--- src/rtl/psum_add_arb_pkg.sv ---
// Shared psum definitions: fixed-point (12,5) width, clamp limits, overflow helper.
package psum_add_arb_pkg;

   localparam int unsigned PSUM_DATA_SIZE = 12;
   localparam logic [PSUM_DATA_SIZE-1:0] PSUM_MAX = 12'h7FF;
   localparam logic [PSUM_DATA_SIZE-1:0] PSUM_MIN = 12'h800;

   typedef logic signed [PSUM_DATA_SIZE-1:0] psum_t;

   // True when the exact sign-extended sum does not fit in PSUM_DATA_SIZE bits.
   function automatic logic psum_ovf(input psum_t a, input psum_t b);
      logic [PSUM_DATA_SIZE:0] ext;
      ext = {a[PSUM_DATA_SIZE-1], a} + {b[PSUM_DATA_SIZE-1], b};
      return ext[PSUM_DATA_SIZE] ^ ext[PSUM_DATA_SIZE-1];
   endfunction

endpackage

--- src/rtl/adder_fixed.sv ---
// Saturating signed fixed-point (12,5) adder; clamps to PSUM_MAX / PSUM_MIN.
module adder_fixed
   import psum_add_arb_pkg::*;
(
   input  psum_t a,
   input  psum_t b,
   output psum_t sum
);

   logic [PSUM_DATA_SIZE:0] ext;

   // Exact 13-bit sum, then clamp on overflow toward the operand sign.
   always_comb begin
      ext = {a[PSUM_DATA_SIZE-1], a} + {b[PSUM_DATA_SIZE-1], b};
      if (ext[PSUM_DATA_SIZE] ^ ext[PSUM_DATA_SIZE-1])
         sum = ext[PSUM_DATA_SIZE] ? PSUM_MIN : PSUM_MAX;
      else
         sum = ext[PSUM_DATA_SIZE-1:0];
   end

endmodule

--- src/rtl/psum_add_arb_rr_arbiter.sv ---
// Combinational round-robin arbiter: first valid requester at or after ptr wins.
module rr_arbiter
   import psum_add_arb_pkg::*;
#(
   parameter int unsigned NUM_REQ = 4,
   parameter int unsigned ID_W    = $clog2(NUM_REQ)
) (
   input  logic [NUM_REQ-1:0] req,
   input  logic [ID_W-1:0]    ptr,
   output logic [NUM_REQ-1:0] grant,
   output logic [ID_W-1:0]    win,
   output logic               any_valid
);

   // Cyclic scan starting at ptr; the first hit is the winner.
   always_comb begin
      win       = '0;
      any_valid = 1'b0;
      for (int unsigned i = 0; i < NUM_REQ; i++) begin
         int unsigned idx;
         idx = (int'(ptr) + i) % NUM_REQ;
         if (!any_valid && req[ID_W'(idx)]) begin
            any_valid = 1'b1;
            win       = ID_W'(idx);
         end
      end
      grant = any_valid ? (NUM_REQ'(1) << win) : '0;
   end

endmodule

--- src/rtl/psum_add_arb.sv ---
// Shared saturating psum adder with round-robin arbitration and a registered
// result (sum, winner id, saturation flag) plus a saturation-event counter.
module psum_add_arb
   import psum_add_arb_pkg::*;
#(
   parameter int unsigned NUM_REQ   = 4,
   parameter int unsigned ID_W      = $clog2(NUM_REQ),
   parameter int unsigned SAT_CNT_W = 16
) (
   input  logic                                clk,
   input  logic                                rst_n,
   input  logic [NUM_REQ-1:0]                  req_valid,
   output logic [NUM_REQ-1:0]                  req_ready,
   input  logic [NUM_REQ*PSUM_DATA_SIZE-1:0]   req_a,
   input  logic [NUM_REQ*PSUM_DATA_SIZE-1:0]   req_b,
   output logic                                out_valid,
   input  logic                                out_ready,
   output logic [PSUM_DATA_SIZE-1:0]           out_sum,
   output logic [ID_W-1:0]                     out_id,
   output logic                                out_sat,
   output logic [SAT_CNT_W-1:0]                sat_cnt,
   input  logic                                sat_clr
);

   logic [ID_W-1:0]           rr_ptr_q, rr_ptr_d;
   logic                      out_valid_q, out_valid_d;
   logic [PSUM_DATA_SIZE-1:0] out_sum_q, out_sum_d;
   logic [ID_W-1:0]           out_id_q, out_id_d;
   logic                      out_sat_q, out_sat_d;
   logic [SAT_CNT_W-1:0]      sat_cnt_q, sat_cnt_d;

   logic [NUM_REQ-1:0] grant;
   logic [ID_W-1:0]    win;
   logic               any_valid;
   logic               can_accept;
   logic               accept;
   psum_t              a_sel, b_sel, sum_sat;
   logic               sat;

   rr_arbiter #(
      .NUM_REQ (NUM_REQ),
      .ID_W    (ID_W)
   ) u_arb (
      .req       (req_valid),
      .ptr       (rr_ptr_q),
      .grant     (grant),
      .win       (win),
      .any_valid (any_valid)
   );

   // Handshake: accept only when the output slot is free or draining; no
   // ready is advertised while reset is asserted.
   always_comb begin
      can_accept = ~out_valid_q | out_ready;
      accept     = any_valid & can_accept & rst_n;
      req_ready  = grant & {NUM_REQ{can_accept & rst_n}};
   end

   // Operand mux: route the winner's A/B into the single shared adder.
   always_comb begin
      a_sel = '0;
      b_sel = '0;
      for (int unsigned i = 0; i < NUM_REQ; i++) begin
         if (ID_W'(i) == win) begin
            a_sel = req_a[i*PSUM_DATA_SIZE +: PSUM_DATA_SIZE];
            b_sel = req_b[i*PSUM_DATA_SIZE +: PSUM_DATA_SIZE];
         end
      end
      sat = psum_ovf(a_sel, b_sel);
   end

   adder_fixed u_add (
      .a   (a_sel),
      .b   (b_sel),
      .sum (sum_sat)
   );

   // Next-state: result load on accept, drain when downstream takes it,
   // pointer advance past the winner, clear-dominant saturating counter.
   always_comb begin
      rr_ptr_d    = rr_ptr_q;
      out_valid_d = out_valid_q;
      out_sum_d   = out_sum_q;
      out_id_d    = out_id_q;
      out_sat_d   = out_sat_q;
      sat_cnt_d   = sat_cnt_q;
      if (accept) begin
         out_valid_d = 1'b1;
         out_sum_d   = sum_sat;
         out_id_d    = win;
         out_sat_d   = sat;
         rr_ptr_d    = (win == ID_W'(NUM_REQ - 1)) ? '0 : win + 1'b1;
      end else if (out_ready) begin
         out_valid_d = 1'b0;
      end
      if (sat_clr)
         sat_cnt_d = '0;
      else if (accept && sat && (sat_cnt_q != '1))
         sat_cnt_d = sat_cnt_q + 1'b1;
   end

   // State registers.
   always_ff @(posedge clk or negedge rst_n) begin
      if (!rst_n) begin
         rr_ptr_q    <= '0;
         out_valid_q <= 1'b0;
         out_sum_q   <= '0;
         out_id_q    <= '0;
         out_sat_q   <= 1'b0;
         sat_cnt_q   <= '0;
      end else begin
         rr_ptr_q    <= rr_ptr_d;
         out_valid_q <= out_valid_d;
         out_sum_q   <= out_sum_d;
         out_id_q    <= out_id_d;
         out_sat_q   <= out_sat_d;
         sat_cnt_q   <= sat_cnt_d;
      end
   end

   assign out_valid = out_valid_q;
   assign out_sum   = out_sum_q;
   assign out_id    = out_id_q;
   assign out_sat   = out_sat_q;
   assign sat_cnt   = sat_cnt_q;

endmodule

--- config.mk ---
export PLATFORM = asap7
export DESIGN_NAME = psum_add_arb
export DESIGN_NICKNAME = d
export VERILOG_FILES = /design/src/rtl/psum_add_arb_pkg.sv /design/src/rtl/adder_fixed.sv /design/src/rtl/psum_add_arb_rr_arbiter.sv /design/src/rtl/psum_add_arb.sv
export SDC_FILE = /design/constraint.sdc
export NUM_CORES = 1
export LEC_CHECK = 0
export BUFFER_PORTS_ARGS = -buffer_cell BUFx2_ASAP7_75t_R
export CELL_PAD_IN_SITES_DETAIL_PLACEMENT = 0
export CELL_PAD_IN_SITES_GLOBAL_PLACEMENT = 1
export CORE_MARGIN = 1.2
export CORE_UTILIZATION = 39
export CORNER = BC
export DETAILED_ROUTE_END_ITERATION = 16
export PLACE_DENSITY_LB_ADDON = 0.1
export SETUP_SLACK_MARGIN = 30.0
export SLEW_MARGIN = 20
export SYNTH_ARGS = -nofsm -noshare
export SYNTH_HDL_FRONTEND = slang
export SYNTH_SLANG_ARGS = --single-unit
--- constraint.sdc ---
# times in ps, capacitances in fF
create_clock -name clk -period 860 [get_ports clk]
set_input_delay 129 -clock clk [delete_from_list [all_inputs] [get_ports clk]]
set_output_delay 129 -clock clk [all_outputs]
set_load 1 [all_outputs]
==> qor.txt, run 1 <==
final standard cell count with taps included and fillers excluded: 661
pin count of the biggest net entering global routing: 36
Cells after DPL: 653
Largest stage delay, worst path: 63 ps
number of cells traversed by the worst hold path: 1
largest family of logic cells by synthesized area: compound AO/OA/AOI/OAI gates
terminus of the critical flop-to-flop path: sat_cnt[14]
total chip power: 0.000644 W
worst slew margin relative to its limit: 0.640
syn_area_per_cell: 0.122 um^2
vias in the first global route: 4125
CP arrival: 736 ps
type of origin of the critical path: input port
share of final-layout standard cells stronger than drive strength 1: 0.492
Yosys top cell by area: DFFASRHQNx1_ASAP7_75t_R
final HPWL from detailed placement: 1020 um
Placement Rows: 41
Power per Cell Area: 10000 nW/um^2
Reg2Reg Depth: 22
number of storage elements in the synthesis netlist: 34
XOR/XNOR share of the synthesized area: 0.0630
Detail Route M3 WL: 525 um
final standard cell utilization of the core: 0.508
count of unresolved DRC violations after routing: 0
Finish-stage setup viols: 0
number of setup buffers added after CTS: 0
mean number of vias per cell: 6.47
crit path max-delay cell type: FAx1_ASAP7_75t_R
post-synthesis compound-gate area fraction: 0.326
Antenna Violating Nets Remaining: 0
total length of routed M4 wires: 114 um
Crit path max-delay family: simple AND/OR/NAND/NOR gates
wire length after detailed routing: 1190 um
type of element capturing the critical path: flop
number of standard cells after synthesis: 419
final clock period utilization by the worst path: 0.823
Worst Max-Slew Pin Slew: 115 ps
ranking of synthesized cells by area: DFFASRHQNx1_ASAP7_75t_R, AND2x2_ASAP7_75t_R, AO21x1_ASAP7_75t_R
internal cell power: 0.000359 W
Pins Over Slew Limit: 0
overflow left after global routing: 0
effective utilization at floorplan: 0.405
Cell variety after synth: 37
share of total power in combinational logic: 0.796
async set or reset register ratio after synthesis: 1.00
Num CTS Buffers: 5
FMAX: 1410 MHz
worst min-delay path class: flop to flop
launch point of the worst hold path: out_sat
global-route wire length before repair: 1890 um
floorplan die width: 13.8 um
net switching component of the power: 0.000285 W
Most used DFF post-synth: DFFASRHQNx1_ASAP7_75t_R
Post-Synthesis Cell Area: 51.1 um^2
TritonCTS clock tree: built
adder-cell area share of the yosys netlist: 0.0299
share of the synthesized area in the top cell type: 0.252
number of max-cap violations: 0
Synth Warn #: 1
I/O Pins: 140
Critical Path RT: 888 ps
part of the power in the clock network: 0.076
end point of the most critical hold path: out_sat
Bufs and invs on worst path: 3
largest fanout on the critical path: 22
r2r setup slk: 193 ps
status: complete, no violations
Hold WS: 39.2 ps
TNS Setup: 0 ps
number of inserted diodes: 0
sequential fraction of design power: 0.129
total global-route track usage: 0.0739
htree depth: 2
Hold Fails Final Rpt: 0
maximum count of clock buffers along a single path: 2
total of fill cells in the finished design: 740
via count: 4278
M2 WL: 476 um
hold buffer count at CTS: 0
chip height: 13.8 um
area added between synthesis and finish: 25.4%
number of port buffers: 139
routability congestion estimate: 0.549
unrepaired setup endpoints after global routing: no
Skew-Pair Late Insertion Delay: 41 ps
portion of the post-synthesis area used by sequential elements: 0.252
area of the die: 192 um^2
average routed wire per standard cell: 1.79 um
Switching Share: 0.442
CP cell instances: BUFx2, INVx2, OA211x2, OAI21x1, BUFx3, AOI21x1, AOI21x1, NOR2x1, OR3x1, AO211x2, AOI221x1, OA31x2, MAJx2, FAx1, OR2x2, AO21x1, AO21x1, OR2x2, OR3x1, OR4x1, OR4x1, XNOR2x1, AND2x2
clock sink count: 34
TritonRoute pass-1 iters: 6
Post-CTS Resized: 0
worst-case vdd ir drop: 2150 uV
Static Leak: 35.3 nW
DR iter-0 viols: 123
clock-pin slew reported for the worst setup and hold paths after clock tree synthesis: 16 ps
nets: 685
Clock Skew: 2.15 ps
area of the placeable core: 126 um^2
Clock Tree Root: BUFx4_ASAP7_75t_R
type of the setup path with the least slack: input port to flop
basic-gate share of the synthesized area counting and, or, nand and nor cells: 0.238
Tmin final: 708 ps
startpoint of the most critical register-to-register path: rr_ptr_q[0]
[logic make-up (layout without fill, tap and decap cells)]
group,count (synthesis),in the layout
buffers and inverters,75,202
DFF,34,34
adders and majority gates,10,10
and+or+nand+nor,136,136
AOI/OAI and AO/OA,143,143
xor gates and xnor gates,20,20
other,1,34
[layout make-up]
class | count | area (um^2) | share of cell area
sequential | 34 | 12.9 | 0.201
inverter | 52 | 2.30 | 0.0359
tie | 34 | 1.49 | 0.0232
multi-input combinational | 309 | 33.6 | 0.524
tap | 82 | 2.39 | 0.0373
timing repair buffer | 142 | 10.4 | 0.162
clock buffer | 7 | 0.919 | 0.0143
clock inverter | 1 | 0.0875 | 0.00137
[flip-flops by register name, indices dropped and copies added (netlist names)]
register,count
sat_cnt,16
out_id,2
out_sum,12
rr_ptr_q,2
out_valid,1
out_sat,1
[layer usage]
metal  track usage  vias to the layer above  part of all wire
M4          0.0302                       64             0.096
M2           0.164                     2254              0.40
M1               -                     1724                 -
M6               0                        0                 0
M7               0                        -                 0
M5          0.0324                        0             0.057
M3           0.138                      236              0.44
[worst reg2reg max path, delay by kind of cell (launching register included)]
| family | cells | stage delay (ps) |
|---|---|---|
| AND/OR/NAND/NOR | 10 | 286 |
| AO/OA/AOI/OAI | 8 | 206 |
| adder cells (fa/ha/maj) | 2 | 81 |
| flip-flops | 1 | 58 |
| buffers and inverters | 1 | 11 |
| XOR/XNOR | 1 | 10 |
[stage by stage]
| step | area (um^2) | worst slack (ps) |
|---|---|---|
| floorplan | 52.6 | 169 |
| global placement | 63.1 | 118 |
| detailed placement | 63.1 | 110 |
| CTS | 64.1 | 154 |
| global route | 64.1 | 131 |
| finish | 64.1 | 152 |
[cells in the final DEF, fill, tap and decap left out, types with 3 or more instances in the layout]
cell type	n
OR3x1_ASAP7_75t_R	11
OA22x2_ASAP7_75t_R	8
NOR2x1_ASAP7_75t_R	8
OA211x2_ASAP7_75t_R	25
OR4x1_ASAP7_75t_R	9
OA21x2_ASAP7_75t_R	10
BUFx4_ASAP7_75t_R	5
AO221x1_ASAP7_75t_R	4
AOI211x1_ASAP7_75t_R	6
BUFx3_ASAP7_75t_R	3
AO21x1_ASAP7_75t_R	42
XNOR2x2_ASAP7_75t_R	16
DFFASRHQNx1_ASAP7_75t_R	34
OR2x2_ASAP7_75t_R	7
MAJx2_ASAP7_75t_R	7
NAND2x1_ASAP7_75t_R	27
FAx1_ASAP7_75t_R	3
AOI21x1_ASAP7_75t_R	23
OAI22x1_ASAP7_75t_R	5
INVx1_ASAP7_75t_R	50
TIEHIx1_ASAP7_75t_R	34
BUFx2_ASAP7_75t_R	139
OAI21x1_ASAP7_75t_R	12
AND2x2_ASAP7_75t_R	51
XOR2x2_ASAP7_75t_R	3
AND4x1_ASAP7_75t_R	3
AND3x1_ASAP7_75t_R	18
[worst max path at each step]
stage                     cells past startpoint     endpoint  slack, ps          from
final                                        23  sat_cnt[14]        152  req_valid[1]
after global routing                         23  sat_cnt[14]        131  req_valid[1]
after CTS                                    23  sat_cnt[14]        154  req_valid[0]
after detailed placement                     23  sat_cnt[14]        110  req_valid[1]
after global placement                       23  sat_cnt[14]        118  req_valid[0]
after floorplan                              24  sat_cnt[14]        169  req_valid[1]
[power by group through the flow]
stage          Sequential [W]  Combinational (W)   Clock, W
2_1_floorplan       0.0000824           0.000472          0
3_3_place_gp        0.0000841           0.000513          0
4_1_cts             0.0000828           0.000516  0.0000495
3_5_place_dp        0.0000842           0.000515          0
5_1_grt             0.0000835           0.000537  0.0000514
6_report            0.0000828           0.000512  0.0000489
[synthesized netlist by cell type (4+ instances only)]
master / number
XNOR2x2_ASAP7_75t_R: 16
NAND2x1_ASAP7_75t_R: 27
OR3x1_ASAP7_75t_R: 11
BUFx2_ASAP7_75t_R: 12
DFFASRHQNx1_ASAP7_75t_R: 34
OAI21x1_ASAP7_75t_R: 12
AND2x2_ASAP7_75t_R: 51
OA22x2_ASAP7_75t_R: 8
INVx1_ASAP7_75t_R: 50
BUFx6f_ASAP7_75t_R: 7
OR4x1_ASAP7_75t_R: 9
OA21x2_ASAP7_75t_R: 10
AO221x1_ASAP7_75t_R: 4
OA211x2_ASAP7_75t_R: 25
MAJx2_ASAP7_75t_R: 7
OAI22x1_ASAP7_75t_R: 5
OR2x2_ASAP7_75t_R: 7
AND3x1_ASAP7_75t_R: 18
AOI21x1_ASAP7_75t_R: 23
NOR2x1_ASAP7_75t_R: 8
AOI211x1_ASAP7_75t_R: 6
AO21x1_ASAP7_75t_R: 42
Note: power is estimated with default switching activity, not from simulation.
==> run 2: changes to the inputs <==
--- a/config.mk
+++ b/config.mk
@@ -5,11 +5,12 @@
 export SDC_FILE = /design/constraint.sdc
 export NUM_CORES = 1
 export LEC_CHECK = 0
+export ABC_AREA = 1
 export BUFFER_PORTS_ARGS = -buffer_cell BUFx2_ASAP7_75t_R
 export CELL_PAD_IN_SITES_DETAIL_PLACEMENT = 0
 export CELL_PAD_IN_SITES_GLOBAL_PLACEMENT = 1
 export CORE_MARGIN = 1.2
-export CORE_UTILIZATION = 39
+export CORE_UTILIZATION = 40
 export CORNER = BC
 export DETAILED_ROUTE_END_ITERATION = 16
 export PLACE_DENSITY_LB_ADDON = 0.1
==> constraint.sdc (replaced) <==
# times in ps, capacitances in fF
create_clock -name clk -period 661 [get_ports clk]
set_input_delay 99.15 -clock clk [delete_from_list [all_inputs] [get_ports clk]]
set_output_delay 99.15 -clock clk [all_outputs]
set_load 1 [all_outputs]
==> qor.txt, run 2 <==
status: complete, no violations
number of storage elements in the synthesis netlist: 34 (unchanged)
type of origin of the critical path: flop
average routed wire per standard cell: 1.70 um (-5.2%)
Cell variety after synth: 34 (-8.1%)
effective utilization at floorplan: 0.414 (+0.00837)
crit path max-delay cell type: FAx1_ASAP7_75t_R
routability congestion estimate: 0.550 (+0.16%)
TritonRoute pass-1 iters: 4 (-2)
Crit path max-delay family: simple AND/OR/NAND/NOR gates
async set or reset register ratio after synthesis: 1.00 (unchanged)
syn_area_per_cell: 0.116 um^2 (-5.0%)
Clock Tree Root: BUFx4_ASAP7_75t_R
number of port buffers: 139 (unchanged)
portion of the post-synthesis area used by sequential elements: 0.216 (-0.0363)
type of element capturing the critical path: flop
Synth Warn #: 1 (unchanged)
FMAX: 1660 MHz
maximum count of clock buffers along a single path: 2 (unchanged)
worst min-delay path class: flop to flop
Post-Synthesis Cell Area: 59.7 um^2 (+17%)
most instantiated cells after synthesis: NAND2x1_ASAP7_75t_R, INVx1_ASAP7_75t_R, NOR2x1_ASAP7_75t_R, DFFASRHQNx1_ASAP7_75t_R, OAI21x1_ASAP7_75t_R
max FFs per register: 16 (unchanged)
vias in the first global route: 4763 (+15%)
global-route wire length before repair: 2150 um (+14%)
Storage cell area: 12.9 um^2 (unchanged)
basic-gate share of the synthesized area counting and, or, nand and nor cells: 0.417 (+0.179)
Yosys top cell by area: DFFASRHQNx1_ASAP7_75t_R
total global-route track usage: 0.0760 (+0.00214)
post-synthesis compound-gate area fraction: 0.205 (-0.121)
Finish-stage setup viols: 0 (unchanged)
Clock Skew: 2.46 ps (+0.307 ps)
fin area: 75.1 um^2 (+17%)
Tmin final: 602 ps
leading cell type by number of instances after synthesis: NAND2x1_ASAP7_75t_R
nets: 803 (+17%)
final HPWL from detailed placement: 1160 um (+14%)
wire length after detailed routing: 1330 um (+13%)
overflow left after global routing: 0 (unchanged)
number of inserted diodes: 0 (unchanged)
final clock period utilization by the worst path: 0.911
chip height: 14.6 um (+5.6%)
number of standard cells after synthesis: 515 (+23%)
largest family of logic cells by synthesized area: simple AND/OR/NAND/NOR gates
pin count of the biggest net entering global routing: 36 (unchanged)
ranking of synthesized cells by area: DFFASRHQNx1_ASAP7_75t_R, NAND2x1_ASAP7_75t_R, NOR2x1_ASAP7_75t_R
Placement Rows: 44 (+7.3%)
clock sink count: 34 (unchanged)
via count: 4703 (+9.9%)
Most used DFF post-synth: DFFASRHQNx1_ASAP7_75t_R
Largest stage delay, worst path: 45 ps (-18 ps)
htree depth: 2 (unchanged)
number of max-cap violations: 0 (unchanged)
DR iter-0 viols: 67 (-46%)
Pins Over Slew Limit: 0 (unchanged)
most common cell after layout, fill and taps aside: BUFx2_ASAP7_75t_R
Hold Fails Final Rpt: 0 (unchanged)
Hold WS: 38.3 ps (-0.950 ps)
Worst Max-Slew Pin Slew: 132 ps (+17.3 ps)
footprint of the multi-input gates: 41.2 um^2 (+23%)
final standard cell utilization of the core: 0.520 (+0.0124)
TNS Setup: 0 ps (unchanged)
adder-cell area share of the yosys netlist: 0.0103 (-0.0197)
Bufs and invs on worst path: 6 (+3)
I/O Pins: 140 (unchanged)
total of fill cells in the finished design: 864 (+17%)
mean number of vias per cell: 5.99 (-7.4%)
worst slew margin relative to its limit: 0.586 (-0.0540)
share of final-layout standard cells stronger than drive strength 1: 0.326 (-0.167)
TritonCTS clock tree: built
Num CTS Buffers: 5 (unchanged)
XOR/XNOR share of the synthesized area: 0.0540 (-0.00907)
cell area reported after detailed placement: 72.9 um^2 (+16%)
unrepaired setup endpoints after global routing: no
largest fanout on the critical path: 16 (-27%)
floorplan die width: 14.6 um (+5.6%)
count of unresolved DRC violations after routing: 0 (unchanged)
Critical Path RT: 689 ps (-198 ps)
CP arrival: 630 ps (-105 ps)
type of the setup path with the least slack: flop to flop
area added between synthesis and finish: 25.8%
Antenna Violating Nets Remaining: 0 (unchanged)
clock-pin slew reported for the worst setup and hold paths after clock tree synthesis: 16 ps (about the same)
area of the placeable core: 144 um^2 (+14%)
area of the die: 214 um^2 (+11%)
cell seen most often among critical-path stages: NAND2x1_ASAP7_75t_R
share of the synthesized area in the top cell type: 0.216 (-0.0363)
Skew-Pair Late Insertion Delay: 41 ps (about the same)
commonest cells after routing, fill and taps aside: BUFx2_ASAP7_75t_R, NAND2x1_ASAP7_75t_R, INVx1_ASAP7_75t_R
run 2: changes by cell type after synthesis, sizes merged, moves of 22 or more:
cell and delta:
AND2 -40, NOR2 +63, NAND3 +23, INV +36, NAND2 +88, AO21 -22
OA211 -25
run 2: cell families after synthesis:
logic type	count (synthesis)
AND/OR/NAND/NOR	249
buffers and inverters	105
AO/OA/AOI/OAI	103
flip-flops	34
XOR/XNOR	20
adder cells (fa/ha/maj)	3
other	1
run 2: cell type report:
cell class | instances | area share
clock buffers | 7 | 0.0130
flip-flops and latches | 34 | 0.172
well taps | 88 | 0.0342
clock inverters | 1 | 0.000970
repair buffers | 157 | 0.159
multi-input cells | 376 | 0.549
inverters | 88 | 0.0520
tie cells | 34 | 0.0198
run 2: path summary, 6_finish.rpt:
path | start | end | slack [ps] | cells past startpoint
max | rr_ptr_q[0] | sat_cnt[3] | 59 | 30
min | out_sum[3] | out_sum[3] | 38 | 1
max reg2reg | rr_ptr_q[0] | sat_cnt[3] | 59 | 30
min reg2reg | out_sum[3] | out_sum[3] | 38 | 1
max in group asynchronous | rst_n | sat_cnt[11] | 561 | 1
min in group asynchronous | rst_n | out_valid | 74 | 1
run 2: worst reg2reg max path: cells and delay by family (launching register included):
family                     cells  stage delay [ps]
DFF                            1               40
xor gates and xnor gates       1               27
buffers and inverters          6              137
adders and majority gates      1               45
AOI/OAI and AO/OA              3               48
and+or+nand+nor               19              293
run 2: metrics by stage:
step | worst slack [ps] | instances
3_5_place_dp | 1.35 | 768
6_report | 59.1 | 785
2_1_floorplan | 71.2 | 548
4_1_cts | 38.4 | 778
5_1_grt | 31.8 | 785
3_3_place_gp | 10.3 | 768
run 2: repair_timing:
action | in CTS | in global routing
endpoints found under the setup margin | 5 | 8
pin swaps | 1 | 4
gates cloned | 0 | 1
hold buffers | 0 | 0
setup buffers | 2 | 6
resized for setup | 1 | 9
run 2: metal layers:
| metal | vias up | wire length (um) | GRT usage |
|---|---|---|---|
| M1 | 1948 | - | - |
| M2 | 2430 | 502 | 0.160 |
| M3 | 256 | 624 | 0.153 |
| M4 | 69 | 129 | 0.0295 |
| M5 | 0 | 78 | 0.0280 |
| M6 | 0 | 0 | 0 |
| M7 | - | 0 | 0 |
Power of run 2 is left out: the tool's default activity adds up to more than one toggle a clock period on the data nets, which glitch-free logic cannot reach.
==> run 3: changes to the inputs <==
--- a/config.mk
+++ b/config.mk
@@ -10,7 +10,7 @@
 export CELL_PAD_IN_SITES_DETAIL_PLACEMENT = 0
 export CELL_PAD_IN_SITES_GLOBAL_PLACEMENT = 1
 export CORE_MARGIN = 1.2
-export CORE_UTILIZATION = 40
+export CORE_UTILIZATION = 41
 export CORNER = BC
 export DETAILED_ROUTE_END_ITERATION = 16
 export PLACE_DENSITY_LB_ADDON = 0.1
==> qor.txt, run 3 (same netlist as run 2, synthesis figures left out) <==
FMAX: 1660 MHz (-0.20%)
crit path max-delay cell type: DFFASRHQNx1_ASAP7_75t_R
average routed wire per standard cell: 1.65 um (-2.6%)
type of origin of the critical path: flop
DR iter-0 viols: 102 (+52%)
total length of routed M4 wires: 98 um (-24%)
wire length after detailed routing: 1300 um (-2.2%)
vias in the first global route: 4736 (-0.57%)
area of the die: 209 um^2 (-2.0%)
Worst Max-Slew Pin Slew: 136 ps (+3.82 ps)
Placement Rows: 44 (unchanged)
unrepaired setup endpoints after global routing: no
nets: 806 (+0.37%)
share of final-layout standard cells stronger than drive strength 1: 0.331 (+0.00575)
global-route wire length before repair: 2110 um (-2.0%)
type of the setup path with the least slack: flop to flop
clock-pin slew reported for the worst setup and hold paths after clock tree synthesis: 15 ps (about the same)
hold buffer count at CTS: 0 (unchanged)
final HPWL from detailed placement: 1130 um (-2.6%)
overflow left after global routing: 0 (unchanged)
area added between synthesis and finish: 26.2%
worst min-delay path class: flop to flop
type of element capturing the critical path: flop
area of the placeable core: 142 um^2 (-1.3%)
maximum count of clock buffers along a single path: 2 (unchanged)
via count: 4719 (+0.34%)
final clock period utilization by the worst path: 0.912 (+0.00179)
mean number of vias per cell: 5.99 (about the same)
Hold Fails Final Rpt: 0 (unchanged)
most common cell after layout, fill and taps aside: BUFx2_ASAP7_75t_R
M2 WL: 492 um (-2.0%)
status: complete, no violations
routability congestion estimate: 0.548 (-0.42%)
CP arrival: 630 ps (about the same)
I/O Pins: 140 (unchanged)
commonest cells after routing, fill and taps aside: BUFx2_ASAP7_75t_R, NAND2x1_ASAP7_75t_R, INVx1_ASAP7_75t_R
Pins Over Slew Limit: 0 (unchanged)
Critical Path RT: 688 ps (about the same)
count of unresolved DRC violations after routing: 0 (unchanged)
htree depth: 2 (unchanged)
number of max-cap violations: 0 (unchanged)
TritonCTS clock tree: built
TritonRoute pass-1 iters: 3 (-1)
Finish-stage setup viols: 0 (unchanged)
clock sink count: 34 (unchanged)
total of fill cells in the finished design: 831 (-3.8%)
floorplan die width: 14.5 um (-1.0%)
pin count of the biggest net entering global routing: 36 (unchanged)
number of inserted diodes: 0 (unchanged)
largest fanout on the critical path: 16 (unchanged)
Detail Route M3 WL: 640 um (+2.6%)
Clock Skew: 2.25 ps (-0.209 ps)
Largest stage delay, worst path: 42 ps (-3 ps)
chip height: 14.5 um (-1.0%)
Skew-Pair Late Insertion Delay: 40 ps (about the same)
number of port buffers: 139 (unchanged)
max FFs per register: 16 (unchanged)
Antenna Violating Nets Remaining: 0 (unchanged)
total global-route track usage: 0.0754 (-0.000689)
cell seen most often among critical-path stages: NAND2x1_ASAP7_75t_R
Num CTS Buffers: 5 (unchanged)
worst slew margin relative to its limit: 0.574 (-0.0119)
Clock Tree Root: BUFx4_ASAP7_75t_R
Hold WS: 38.9 ps (+0.573 ps)
effective utilization at floorplan: 0.419 (+0.00559)
Tmin final: 603 ps (+1.18 ps)
-- run 3: cell type report --
type / instances / area [um^2] / area share
tie cells: 34 / 1.49 / 0.0197
well taps: 88 / 2.57 / 0.0341
multi-input cells: 376 / 41.4 / 0.549
flip-flops and latches: 34 / 12.9 / 0.171
repair buffers: 160 / 12.1 / 0.161
clock buffers: 8 / 0.991 / 0.0132
inverters: 88 / 3.92 / 0.0521
-- run 3: path summary, 6_finish.rpt --
check                      slack, ps     endpoint         from  cells after the start
max                               58   sat_cnt[7]  rr_ptr_q[0]                     28
min                               39   out_sum[3]   out_sum[3]                      1
max reg2reg                       58   sat_cnt[7]  rr_ptr_q[0]                     28
min reg2reg                       39   out_sum[3]   out_sum[3]                      1
max in group asynchronous        560  sat_cnt[15]        rst_n                      1
min in group asynchronous         75   sat_cnt[8]        rst_n                      1
-- run 3: critical path: cells and delay by family, from the launching register on --
| kind | cells | cell delay (ps) |
|---|---|---|
| compound gates | 5 | 82 |
| xor+xnor | 1 | 31 |
| fa+ha+maj | 1 | 42 |
| buf+inv | 6 | 117 |
| flops | 1 | 42 |
| simple gates | 15 | 261 |
-- run 3: routing by layer --
metal  global-route usage  vias up  share of wire
M1                      -     1954              -
M2                  0.158     2463           0.38
M3                  0.158      227           0.49
M4                 0.0237       75          0.075
M5                 0.0261        0          0.056
M6                      0        0              0
M7                      0        -              0
-- run 3: timing repair --
item	4_1_cts	5_1_grt
cloned	0	1
setup buffers	0	13
pin swaps	0	4
resized for setup	1	11
setup endpoints to repair	5	11
-- run 3: through the flow --
| stage | util | cells | setup WS (ps) | cell area, um^2 | TNS (ps) |
|---|---|---|---|---|---|
| after floorplan | - | 548 | 71.2 | 61.1 | 0 |
| after detailed placement | 0.510 | 766 | -9.15 | 72.7 | -20.0 |
| final | 0.529 | 788 | 57.9 | 75.3 | 0 |
| after global routing | 0.529 | 788 | 29.7 | 75.3 | 0 |
| after global placement | 0.510 | 766 | 3.10 | 72.7 | 0 |
| after CTS | 0.518 | 774 | 36.5 | 73.7 | 0 |
Power of run 3 is left out for the same reason.
